==> src/rtl/mem_access_stage.sv <==
`default_nettype none
// ============================================================================
//  Module      : mem_access_stage
//  Description : MEM stage of the 5-stage RV32 pipeline. Runs LW/SW word
//                accesses on a valid/ready data-memory port with a variable
//                latency response, stalls the upstream stages while an
//                access is in flight, and owns the MEM/WB pipeline register.
//                Misaligned accesses are flagged without touching the bus;
//                accesses that exceed TIMEOUT_CYCLES are aborted as bus errors.
//  Ports       : clk, reset                 - clock / sync active-high reset
//                pc_in .. mem_write_in      - EX/MEM register fields
//                dmem_req_* / dmem_resp_*   - data-memory request/response
//                mem_stall                  - freeze PC/IF/ID/ID-EX/EX-MEM
//                pc_out .. bus_err_out      - MEM/WB register fields
//  Revision    : 1.0 - initial release
// ============================================================================
module mem_access_stage #(
    parameter int TIMEOUT_CYCLES = 16
) (
    input  logic        clk,
    input  logic        reset,
    input  logic [31:0] pc_in,
    input  logic [31:0] alu_result_in,
    input  logic [31:0] rs2_data_in,
    input  logic [4:0]  rd_in,
    input  logic        reg_write_in,
    input  logic        mem_read_in,
    input  logic        mem_write_in,
    output logic        dmem_req_valid,
    input  logic        dmem_req_ready,
    output logic        dmem_req_we,
    output logic [31:0] dmem_req_addr,
    output logic [31:0] dmem_req_wdata,
    input  logic        dmem_resp_valid,
    input  logic [31:0] dmem_resp_rdata,
    output logic        mem_stall,
    output logic [31:0] pc_out,
    output logic [31:0] alu_result_out,
    output logic [31:0] mem_data_out,
    output logic [4:0]  rd_out,
    output logic        reg_write_out,
    output logic        mem_to_reg_out,
    output logic        misalign_out,
    output logic        bus_err_out
);

    localparam int CNT_W = $clog2(TIMEOUT_CYCLES + 1);

    typedef enum logic [1:0] {
        S_IDLE = 2'd0,
        S_REQ  = 2'd1,
        S_RESP = 2'd2,
        S_DONE = 2'd3
    } state_t;

    state_t           r_state;
    state_t           w_state_nxt;
    logic [CNT_W-1:0] r_cnt;
    logic [31:0]      r_addr;
    logic [31:0]      r_wdata;
    logic [31:0]      r_rdata;
    logic             r_we;
    logic             r_timeout;

    logic w_mem_op;
    logic w_misalign;
    logic w_timeout_hit;
    logic w_stall;
    logic w_req_valid;
    logic w_capture_rdata;
    logic w_set_timeout;
    logic w_bus_err;

    assign w_mem_op      = mem_read_in | mem_write_in;
    assign w_misalign    = w_mem_op & (alu_result_in[1:0] != 2'b00);
    // Last permitted bus cycle: a handshake here still wins over the abort.
    assign w_timeout_hit = (r_cnt == CNT_W'(TIMEOUT_CYCLES - 1));
    assign w_bus_err     = (r_state == S_DONE) & r_timeout;

    always_comb begin
        w_state_nxt     = r_state;
        w_stall         = 1'b0;
        w_req_valid     = 1'b0;
        w_capture_rdata = 1'b0;
        w_set_timeout   = 1'b0;
        case (r_state)
            S_IDLE: begin
                if (w_mem_op && !w_misalign) begin
                    w_stall     = 1'b1;
                    w_state_nxt = S_REQ;
                end
            end
            S_REQ: begin
                w_stall     = 1'b1;
                w_req_valid = 1'b1;
                if (dmem_req_ready) begin
                    w_state_nxt = r_we ? S_DONE : S_RESP;
                end else if (w_timeout_hit) begin
                    w_state_nxt   = S_DONE;
                    w_set_timeout = 1'b1;
                end
            end
            S_RESP: begin
                w_stall = 1'b1;
                if (dmem_resp_valid) begin
                    w_capture_rdata = 1'b1;
                    w_state_nxt     = S_DONE;
                end else if (w_timeout_hit) begin
                    w_state_nxt   = S_DONE;
                    w_set_timeout = 1'b1;
                end
            end
            S_DONE: begin
                // EX/MEM advances on this edge together with MEM/WB.
                w_state_nxt = S_IDLE;
            end
            default: begin
                w_state_nxt = S_IDLE;
            end
        endcase
    end

    // Reset must silence the bus and the pipeline freeze immediately.
    assign mem_stall      = w_stall & ~reset;
    assign dmem_req_valid = w_req_valid & ~reset;
    assign dmem_req_we    = r_we;
    assign dmem_req_addr  = r_addr;
    assign dmem_req_wdata = r_wdata;

    always_ff @(posedge clk) begin
        if (reset) begin
            r_state        <= S_IDLE;
            r_cnt          <= '0;
            r_addr         <= 32'd0;
            r_wdata        <= 32'd0;
            r_rdata        <= 32'd0;
            r_we           <= 1'b0;
            r_timeout      <= 1'b0;
            pc_out         <= 32'd0;
            alu_result_out <= 32'd0;
            mem_data_out   <= 32'd0;
            rd_out         <= 5'd0;
            reg_write_out  <= 1'b0;
            mem_to_reg_out <= 1'b0;
            misalign_out   <= 1'b0;
            bus_err_out    <= 1'b0;
        end else begin
            r_state <= w_state_nxt;

            if ((r_state == S_REQ) || (r_state == S_RESP)) begin
                r_cnt <= r_cnt + CNT_W'(1);
            end else begin
                r_cnt <= '0;
            end

            if ((r_state == S_IDLE) && (w_state_nxt == S_REQ)) begin
                r_addr  <= {alu_result_in[31:2], 2'b00};
                r_wdata <= rs2_data_in;
                r_we    <= mem_write_in;
            end

            if (w_capture_rdata) begin
                r_rdata <= dmem_resp_rdata;
            end

            if (w_set_timeout) begin
                r_timeout <= 1'b1;
            end else if (r_state == S_IDLE) begin
                r_timeout <= 1'b0;
            end

            // MEM/WB register: bubble while stalled, otherwise capture the op.
            if (w_stall) begin
                pc_out         <= 32'd0;
                alu_result_out <= 32'd0;
                mem_data_out   <= 32'd0;
                rd_out         <= 5'd0;
                reg_write_out  <= 1'b0;
                mem_to_reg_out <= 1'b0;
                misalign_out   <= 1'b0;
                bus_err_out    <= 1'b0;
            end else begin
                pc_out         <= pc_in;
                alu_result_out <= alu_result_in;
                mem_data_out   <= ((r_state == S_DONE) && !r_timeout && !r_we) ? r_rdata : 32'd0;
                rd_out         <= rd_in;
                reg_write_out  <= reg_write_in & ~w_misalign & ~w_bus_err;
                mem_to_reg_out <= mem_read_in;
                misalign_out   <= w_misalign;
                bus_err_out    <= w_bus_err;
            end
        end
    end

endmodule
`default_nettype wire
==> config.mk <==
export PLATFORM = asap7
export DESIGN_NAME = mem_access_stage
export DESIGN_NICKNAME = d
export VERILOG_FILES = /design/src/rtl/mem_access_stage.sv
export SDC_FILE = /design/constraint.sdc
export NUM_CORES = 1
export LEC_CHECK = 0
export BUFFER_PORTS_ARGS = -buffer_cell BUFx2_ASAP7_75t_R
export CORE_UTILIZATION = 35
export CORNER = TC
export CTS_BUF_LIST = BUFx8_ASAP7_75t_R
export DETAILED_ROUTE_END_ITERATION = 8
export GPL_TIMING_DRIVEN = 1
export PLACE_DENSITY_LB_ADDON = 0.12
export SLEW_MARGIN = 20
export SYNTH_ARGS = -nofsm -noshare
export SYNTH_HDL_FRONTEND = slang
export SYNTH_SLANG_ARGS = --single-unit
==> constraint.sdc <==
# times in ps, capacitances in fF
create_clock -name clk -period 310 [get_ports clk]
set_input_delay 62 -clock clk [delete_from_list [all_inputs] [get_ports clk]]
set_output_delay 62 -clock clk [all_outputs]
set_load 2 [all_outputs]
# == After elaboration in Yosys (flattened, before gate mapping) ==
# Index checks and enable logic that the tools add are counted.
# totals
register_bits,208
inputBits,140
output_inout_bits,172
word_cells,65
# classes
addsub,1
eq_ne,5
mux,17
n_bitwise,12
n_reduce_logical,15
# op_table
op,count
$mux W1,10
$mux W2,4
$pmux W2 S4,1
$and A1 B1 Y1,6
$reduce_or A2 Y1,3
$add A5 B1 Y5 const B,1
$eq A5 B4 Y1 const B,1
$not A1 Y1,5
$eq A2 B1 Y1 const B,2
$eq A2 B2 Y1 const B,2
$logic_and A1 B1 Y1,4
$pmux W1 S2,2
$reduce_bool A2 Y1,2
$logic_not A1 Y1,3
$reduce_or A3 Y1,1
$logic_not A2 Y1,1
$logic_or A1 B1 Y1,1
$or A1 B1 Y1,1

# == Logic depth before layout (Yosys ltp) ==
# Gate-level depths: netlist (run 1).
# depth
word_depth,8
depth_mapped,7
ltp_nobuf,4

# == Worst setup path after synthesis (run 1) ==
# Ideal clock, no wire load.
# synth_timing
path_type,flip-flop to flip-flop
start,register r_state[0]
end,register r_rdata[10]
setup_time_ps,20.1
t_arrival_ps,225.9
required_ps,289.9
slack_ps,64.0
stages_incl_launch_ff,7
n_path_buf,2
synth_period_minus_slack_ps,246.0
path_cell_list,DFFHQNx1 INVx1 OR3x1 BUFx3 BUFx6f NAND2x1 OA211x2
# synth_via
elab_chain_cells,2
# synth_lines
item,line_no,source
"start, declared",56,state_t r_state;
"start signal, assigned",148,r_state <= w_state_nxt;
$eq A2 B2 Y1,86,case (r_state)
$mux W1,86,
"end signal, assigned",163,r_rdata <= dmem_resp_rdata;
"end, declared",61,logic [31:0] r_rdata;
# No other way between the ends.
# A chain may end at the register's enable or synchronous reset.

# == Worst setup path in the final report (run 1) ==
# layout_timing
start,register r_state[1]
end,output mem_stall
# layout_via
elab_chain_cells,4
elab_cells_between_ends,6
cone_classes,2 x eq/ne; 1 x mux; 1 x bitwise; 2 x reduce/logical
# layout_lines
item,line_no,source
$eq A2 B1 Y1 / $eq A2 B2 Y1 (equally long branches),86,
$reduce_or A2 Y1 (no line),--,
$pmux W1 S2 *,86,
$and A1 B1 Y1 *,124,assign mem_stall = w_stall & ~reset;
"end, declared",36,"output logic mem_stall,"
# Mark *: on every way between the ends. The rest lies on a longest branch, timed or not.

==> results of run 1 <==
## flip-flops by register name (all words and copies together) (netlist names), 2 cells and up
register	cells
alu_result_out	32
dmem_req_addr	30
mem_data_out	32
r_rdata	32
r_cnt	5
dmem_req_wdata	32
r_state	2
pc_out	32
rd_out	5
## worst max-delay path, cell delays in order, from the launching register on
cell and delay (ps):
DFFHQNx1 69, NAND2x2 24, AO21x1 22, AND3x1 26, BUFx3 20
## worst paths after layout
kind	start	end	slack [ps]	cells after the start
min reg2reg	r_rdata[7]	mem_data_out[7]	54	1
max reg2reg	r_state[1]	dmem_req_addr[26]	11	6
min	reset	r_state[0]	6	2
max	r_state[1]	mem_stall	6	4
## cells by family (layout without fill, tap and decap cells)
| group | count (synthesis) | count (layout) | synth area share [%] |
|---|---|---|---|
| buffers and inverters | 223 | 614 | 11.4 |
| AOI/OAI and AO/OA | 108 | 108 | 11.8 |
| DFF | 208 | 208 | 57.5 |
| and+or+nand+nor | 227 | 227 | 18.9 |
| other | 1 | 2 | 0.0415 |
| xor gates and xnor gates | 2 | 2 | 0.304 |
## power breakdown
group          switching (mW)  total (mW)  leakage, nW  internal, mW
Clock                   0.280       0.627         7.96         0.347
Combinational           0.102       0.226         74.8         0.124
Sequential             0.0207       0.871         46.4         0.850
## layer usage
layer	routed length, um	vias to the layer above	part of all wire [%]	global-route usage, %
M6	0	0	0	0
M4	278	207	12	4.22
M2	844	3463	37	14.7
M1	-	3065	-	-
M3	1010	424	44	13.7
M5	171	0	7.4	3.23
M7	0	-	0	0
## per-stage QoR
stage	power (mW)	hold WS (ps)
5_1_grt	1.78	1.76
6_report	1.72	5.88
2_1_floorplan	1.02	54.7
3_5_place_dp	1.11	56.5
4_1_cts	1.74	0.0150
3_3_place_gp	1.11	56.1
## what timing repair did
| action | 4_1_cts | 5_1_grt |
|---|---|---|
| setup endpoints to repair | 1 | 3 |
| hold endpoints to repair | 52 | 17 |
| pin swaps | 1 | 1 |
| cloned | 0 | 0 |
| hold buffers | 52 | 17 |
| setup buffers | 2 | 2 |
| resized for setup | 2 | 0 |
## layout by cell type, fill, tap and decap left out
cell,instances
OA211x2,97
INVx4,1
AND3x1,5
DFFHQNx1,207
OAI21x1,1
OR4x1,2
NAND2x2,1
AOI21x1,5
INVx2,2
OR3x1,6
AND2x2,75
BUFx3,10
DFFHQNx2,1
OA21x2,1
BUFx6f,2
BUFx24,1
INVx3,2
TIELOx1,2
NOR2x1,35
BUFx10,2
XOR2x2,1
NAND2x1,98
BUFx8,31
AO21x1,4
XNOR2x2,1
INVx1,186
OR2x2,5
BUFx2,377
## cells in the mapped netlist (all sizes together)
cell and number:
AND2 75, AND3 5, AO21 4, AOI21 5
BUF 46, DFFHQN 208, INV 177, NAND2 99
NOR2 35, OA21 1, OA211 97, OAI21 1
OR2 5, OR3 6, OR4 2, TIELO 1
XNOR2 1, XOR2 1
## final cells by class
class                   count  area, sq um
fillers                  1499          153
flip-flops and latches    208         60.7
multi-input cells         337         32.7
repair buffers            392         29.5
inverters                 177         7.76
clock buffers              31         5.42
well taps                 126         3.67
clock inverters            14        0.729
tie cells                   2       0.0875
==> impl_metrics.tcl, run 1 <==
set metrics [dict create \
    synth_top_area_cell "DFFHQNx1" \
    yosysSeqAreaShare_pct 57.5 \
    worst_slack_ps 5.94 \
    slew_viol_final 0 \
    fp.dieH_um 19.4 \
    dp_cells 1169 \
    cp.arrival_ps 242 \
    n_antenna_cell 0 \
    drc 0 \
    finalNonFillerCells 1287 \
    clock.fmax_mhz 3290 \
    synth_top_area_share_pct 57.5 \
    place.gp.congestion 0.536 \
    viasPerCell 5.56 \
    drt_pre_antenna_iters 4 \
    drt_wl_total_um 2300 \
    wire_per_inst_um 1.79 \
    synthDistinctLibCells 22 \
    cap_viol_max_count 0 \
    port_buffers 309 \
    track_usage_pct 7.27 \
    p_leak_nw 129 \
    fin_crit_ps 304 \
    grt_first_pass_wirelength_um 3500 \
    core_area_sq_um 294 \
    final-hold-violation-count 0 \
    grt_start_max_net_pins 73 \
    grt_pass1_vias 7189 \
    crit_type "flip-flop to primary output" \
    drt_iter0_drc 162 \
    path_max_fanout 5 \
    avgSynthCellArea_sq_um 0.137 \
    fin_area_sq_um 141 \
    synth-warning-count 1 \
    area.growth.synth_to_final_pct 33.3 \
    clock_latency_ps 80 \
    cts.clk_slew.worst_paths_ps 15 \
    fp.dieArea_sq_um 375 \
    cellPowerDensity_mw_per_mm2 12300 \
    syn_inst 769 \
    outcome "complete, no violations" \
    clockRootBuffer "BUFx8" \
    die_x_um 19.4 \
    grt-ovfl-total 0 \
    cp_data_required_time_ps 248 \
    drive_gt1_share_pct 52.5 \
    setup.worst_path.start_class "flip-flop" \
    ys_ff_latch 208 \
    synth.area.top_cells "DFFHQNx1 (58%), OA211x2 (11%), NAND2x1 (8.1%), INVx1 (7.3%), AND2x2 (6.2%)" \
    dpl.hpwl_um 1650 \
    cts_buffers 25 \
    antenna_left 0 \
    ios 312 \
    fin_crit_sh_pct 98.1 \
    worst_clock_skew_ps 4.39 \
    tightest_slew_ps 147 \
    placementRows 63 \
    placed_cell_area_sq_um 129 \
    htreeDepth 1 \
    hp-class "input pin to flip-flop" \
    cts_tree "built" \
    netlist_area_sq_um 105 \
    rsz0062_at_grt "yes" \
    vias 7159 \
    setup_violations 0 \
    clock_sinks 208 \
    fin_util_pct 47.8 \
    cts_max_path_buffers 3 \
    initial_core_util_pct 35.9 \
    slew_headroom_pct 54.0 \
    final_nets 1283 \
    max-vdd-ir-drop_v 0.00425 \
    critPathCaptureType "primary output" \
    tns_ps 0 \
    dpl_worst_slack_ps 30.4 \
]
(Power assumes the default switching activity.)
==> run 2, diff against run 1 <==
--- a/config.mk
+++ b/config.mk
@@ -6,7 +6,7 @@
 export NUM_CORES = 1
 export LEC_CHECK = 0
 export BUFFER_PORTS_ARGS = -buffer_cell BUFx2_ASAP7_75t_R
-export CORE_UTILIZATION = 35
+export CORE_UTILIZATION = 40
 export CORNER = TC
 export CTS_BUF_LIST = BUFx8_ASAP7_75t_R
 export DETAILED_ROUTE_END_ITERATION = 8
==> run 2 against run 1 <==
Critical endpoint unchanged. Clock skew decreased by 0.27 ps. Count of clock-buffer cells in the layout increased by 3. Routed wire length decreased by 2.7%. Worst hold slack got worse by 1.5 ps. Sequential share of layout area increased by 0.24 points. Power increased by 1.1%. Highest routed layer unchanged. Clock power increased by 3.7%. Largest cell class unchanged. Core utilization increased by 6.3 points. Combinational power about the same.
==> impl_metrics.tcl, run 2 (same netlist as run 1, synthesis figures left out) <==
set metrics [dict create \
    area.growth.synth_to_final_pct 32.5 \
    critPathCaptureType "primary output" \
    cellPowerDensity_mw_per_mm2 12500 \
    max-vdd-ir-drop_v 0.00624 \
    fin_area_sq_um 140 \
    initial_core_util_pct 40.9 \
    top_usage_layer "M2" \
    wire_per_inst_um 1.76 \
    hp-class "input pin to flip-flop" \
    clock_latency_ps 79 \
    hold_start "alu_result_in[24]" \
    clock.fmax_mhz 3340 \
    setup.worst_path.start_class "flip-flop" \
    port_buffers 309 \
    seq_area_sq_um 60.7 \
    final_nets 1273 \
    antenna_left 0 \
    cts_buffers 25 \
    place.gp.congestion 0.538 \
    cts_tree "built" \
    m3_usage_pct 14.3 \
    tightest_slew_ps 142 \
    placed_cell_area_sq_um 129 \
    dpl_worst_slack_ps 28.2 \
    dpl.hpwl_um 1630 \
    timing.rr.start "r_state[0]" \
    grt-ovfl-total 0 \
    drt_iter0_drc 209 \
    n_antenna_cell 0 \
    slew_viol_final 0 \
    cp_data_required_time_ps 248 \
    hold-path-cell-count 2 \
    drt_pre_antenna_iters 4 \
    worst_clock_skew_ps 4.12 \
    fillers 1364 \
    fin_crit_sh_pct 96.7 \
    drc 0 \
    drt_wl_total_um 2240 \
    cts_max_path_buffers 3 \
    htreeDepth 1 \
    placementRows 59 \
    worst_slack_ps 10.2 \
    layout_commonest_cell "BUFx2" \
    grt_first_pass_wirelength_um 3410 \
    fp.dieArea_sq_um 333 \
    drive_gt1_share_pct 52.3 \
    ff2ff_path_depth 6 \
    clockRootBuffer "BUFx8" \
    p_leak_nw 129 \
    crit_path_start "r_state[0]" \
    viasPerCell 5.71 \
    die_x_um 18.2 \
    grt_start_max_net_pins 74 \
    setup_violations 0 \
    path_max_fanout 5 \
    m4_usage_pct 4.86 \
    track_usage_pct 7.87 \
    multiInputGateArea_sq_um 32.7 \
    core_area_sq_um 258 \
    outcome "complete, no violations" \
    slew_headroom_pct 55.5 \
    cts.clk_slew.worst_paths_ps 15 \
    grt_pass1_vias 7083 \
    fp.dieH_um 18.2 \
    cap_viol_max_count 0 \
    clock_sinks 208 \
    rsz0062_at_grt "yes" \
    use_m2_pct 15.9 \
    cp.arrival_ps 238 \
    ios 312 \
    vias 7235 \
    crit_type "flip-flop to primary output" \
    final-hold-violation-count 0 \
    final_cell_mix "BUFx2 (367), DFFHQNx1 (207), INVx1 (184), NAND2x1 (98), OA211x2 (97)" \
    fin_crit_ps 300 \
]
==> run 2: cell count changes in the layout (fill, tap and decap cells not counted) <==
cell	before	now
BUFx2	377	367
BUFx8	31	34
BUFx6f	2	4
INVx3	2	0
INVx1	186	184
BUFx10	2	0
==> run 2: repair_timing <==
| item | 4_1_cts | 5_1_grt |
|---|---|---|
| pin swaps | 1 | 1 |
| setup endpoints to repair | 1 | 1 |
| setup buffers | 3 | 0 |
| gates cloned | 0 | 0 |
| resized for setup | 1 | 1 |
| hold endpoints to repair | 37 | 22 |
| hold buffers | 37 | 22 |
==> run 2: critical path, cell delays in order, from the launching register on <==
cell and delay, ps:
DFFHQNx2 73, NAND2x2 18, AO21x1 21, AND3x1 26
BUFx3 20
==> run 2: path summary, 6_finish.rpt <==
kind	endpoint	slack, ps
worst min-delay path	alu_result_out[24]	4
worst max-delay path	mem_stall	10
worst min register to register	mem_data_out[7]	53
worst max register to register	dmem_req_addr[30]	14
==> run 2: cell type report <==
class                   instances  share of cell area [%]
flip-flops and latches        208                    43.4
multi-input cells             337                    23.4
repair buffers                382                    20.5
inverters                     177                    5.55
clock buffers                  34                    4.26
well taps                     118                    2.46
clock inverters                10                   0.355
tie cells                       2                  0.0626
==> run 2: per-layer routing <==
layer | up-vias | routed length, um
M2 | 3527 | 777
M6 | 0 | 0
M7 | - | 0
M1 | 3044 | -
M3 | 452 | 927
M5 | 0 | 235
M4 | 212 | 297
==> run 2: power by group <==
| part | internal (mW) | switching [mW] | total, mW |
|---|---|---|---|
| clock network | 0.376 | 0.274 | 0.650 |
| logic | 0.121 | 0.102 | 0.223 |
| registers | 0.850 | 0.0205 | 0.871 |
==> run 2: stage by stage <==
stage / power, mW / hold slack (ps) / TNS (ps) / utilization, % / cells
global route: 1.79 / 0.0928 / -0.699 / 54.2 / 1268
floorplan: 1.02 / 54.7 / 0 / - / 770
global placement: 1.10 / 56.0 / 0 / 49.9 / 1162
finish: 1.74 / 4.43 / 0 / 54.2 / 1268
detailed placement: 1.11 / 56.6 / 0 / 49.9 / 1162
CTS: 1.75 / 0.0322 / 0 / 53.5 / 1246
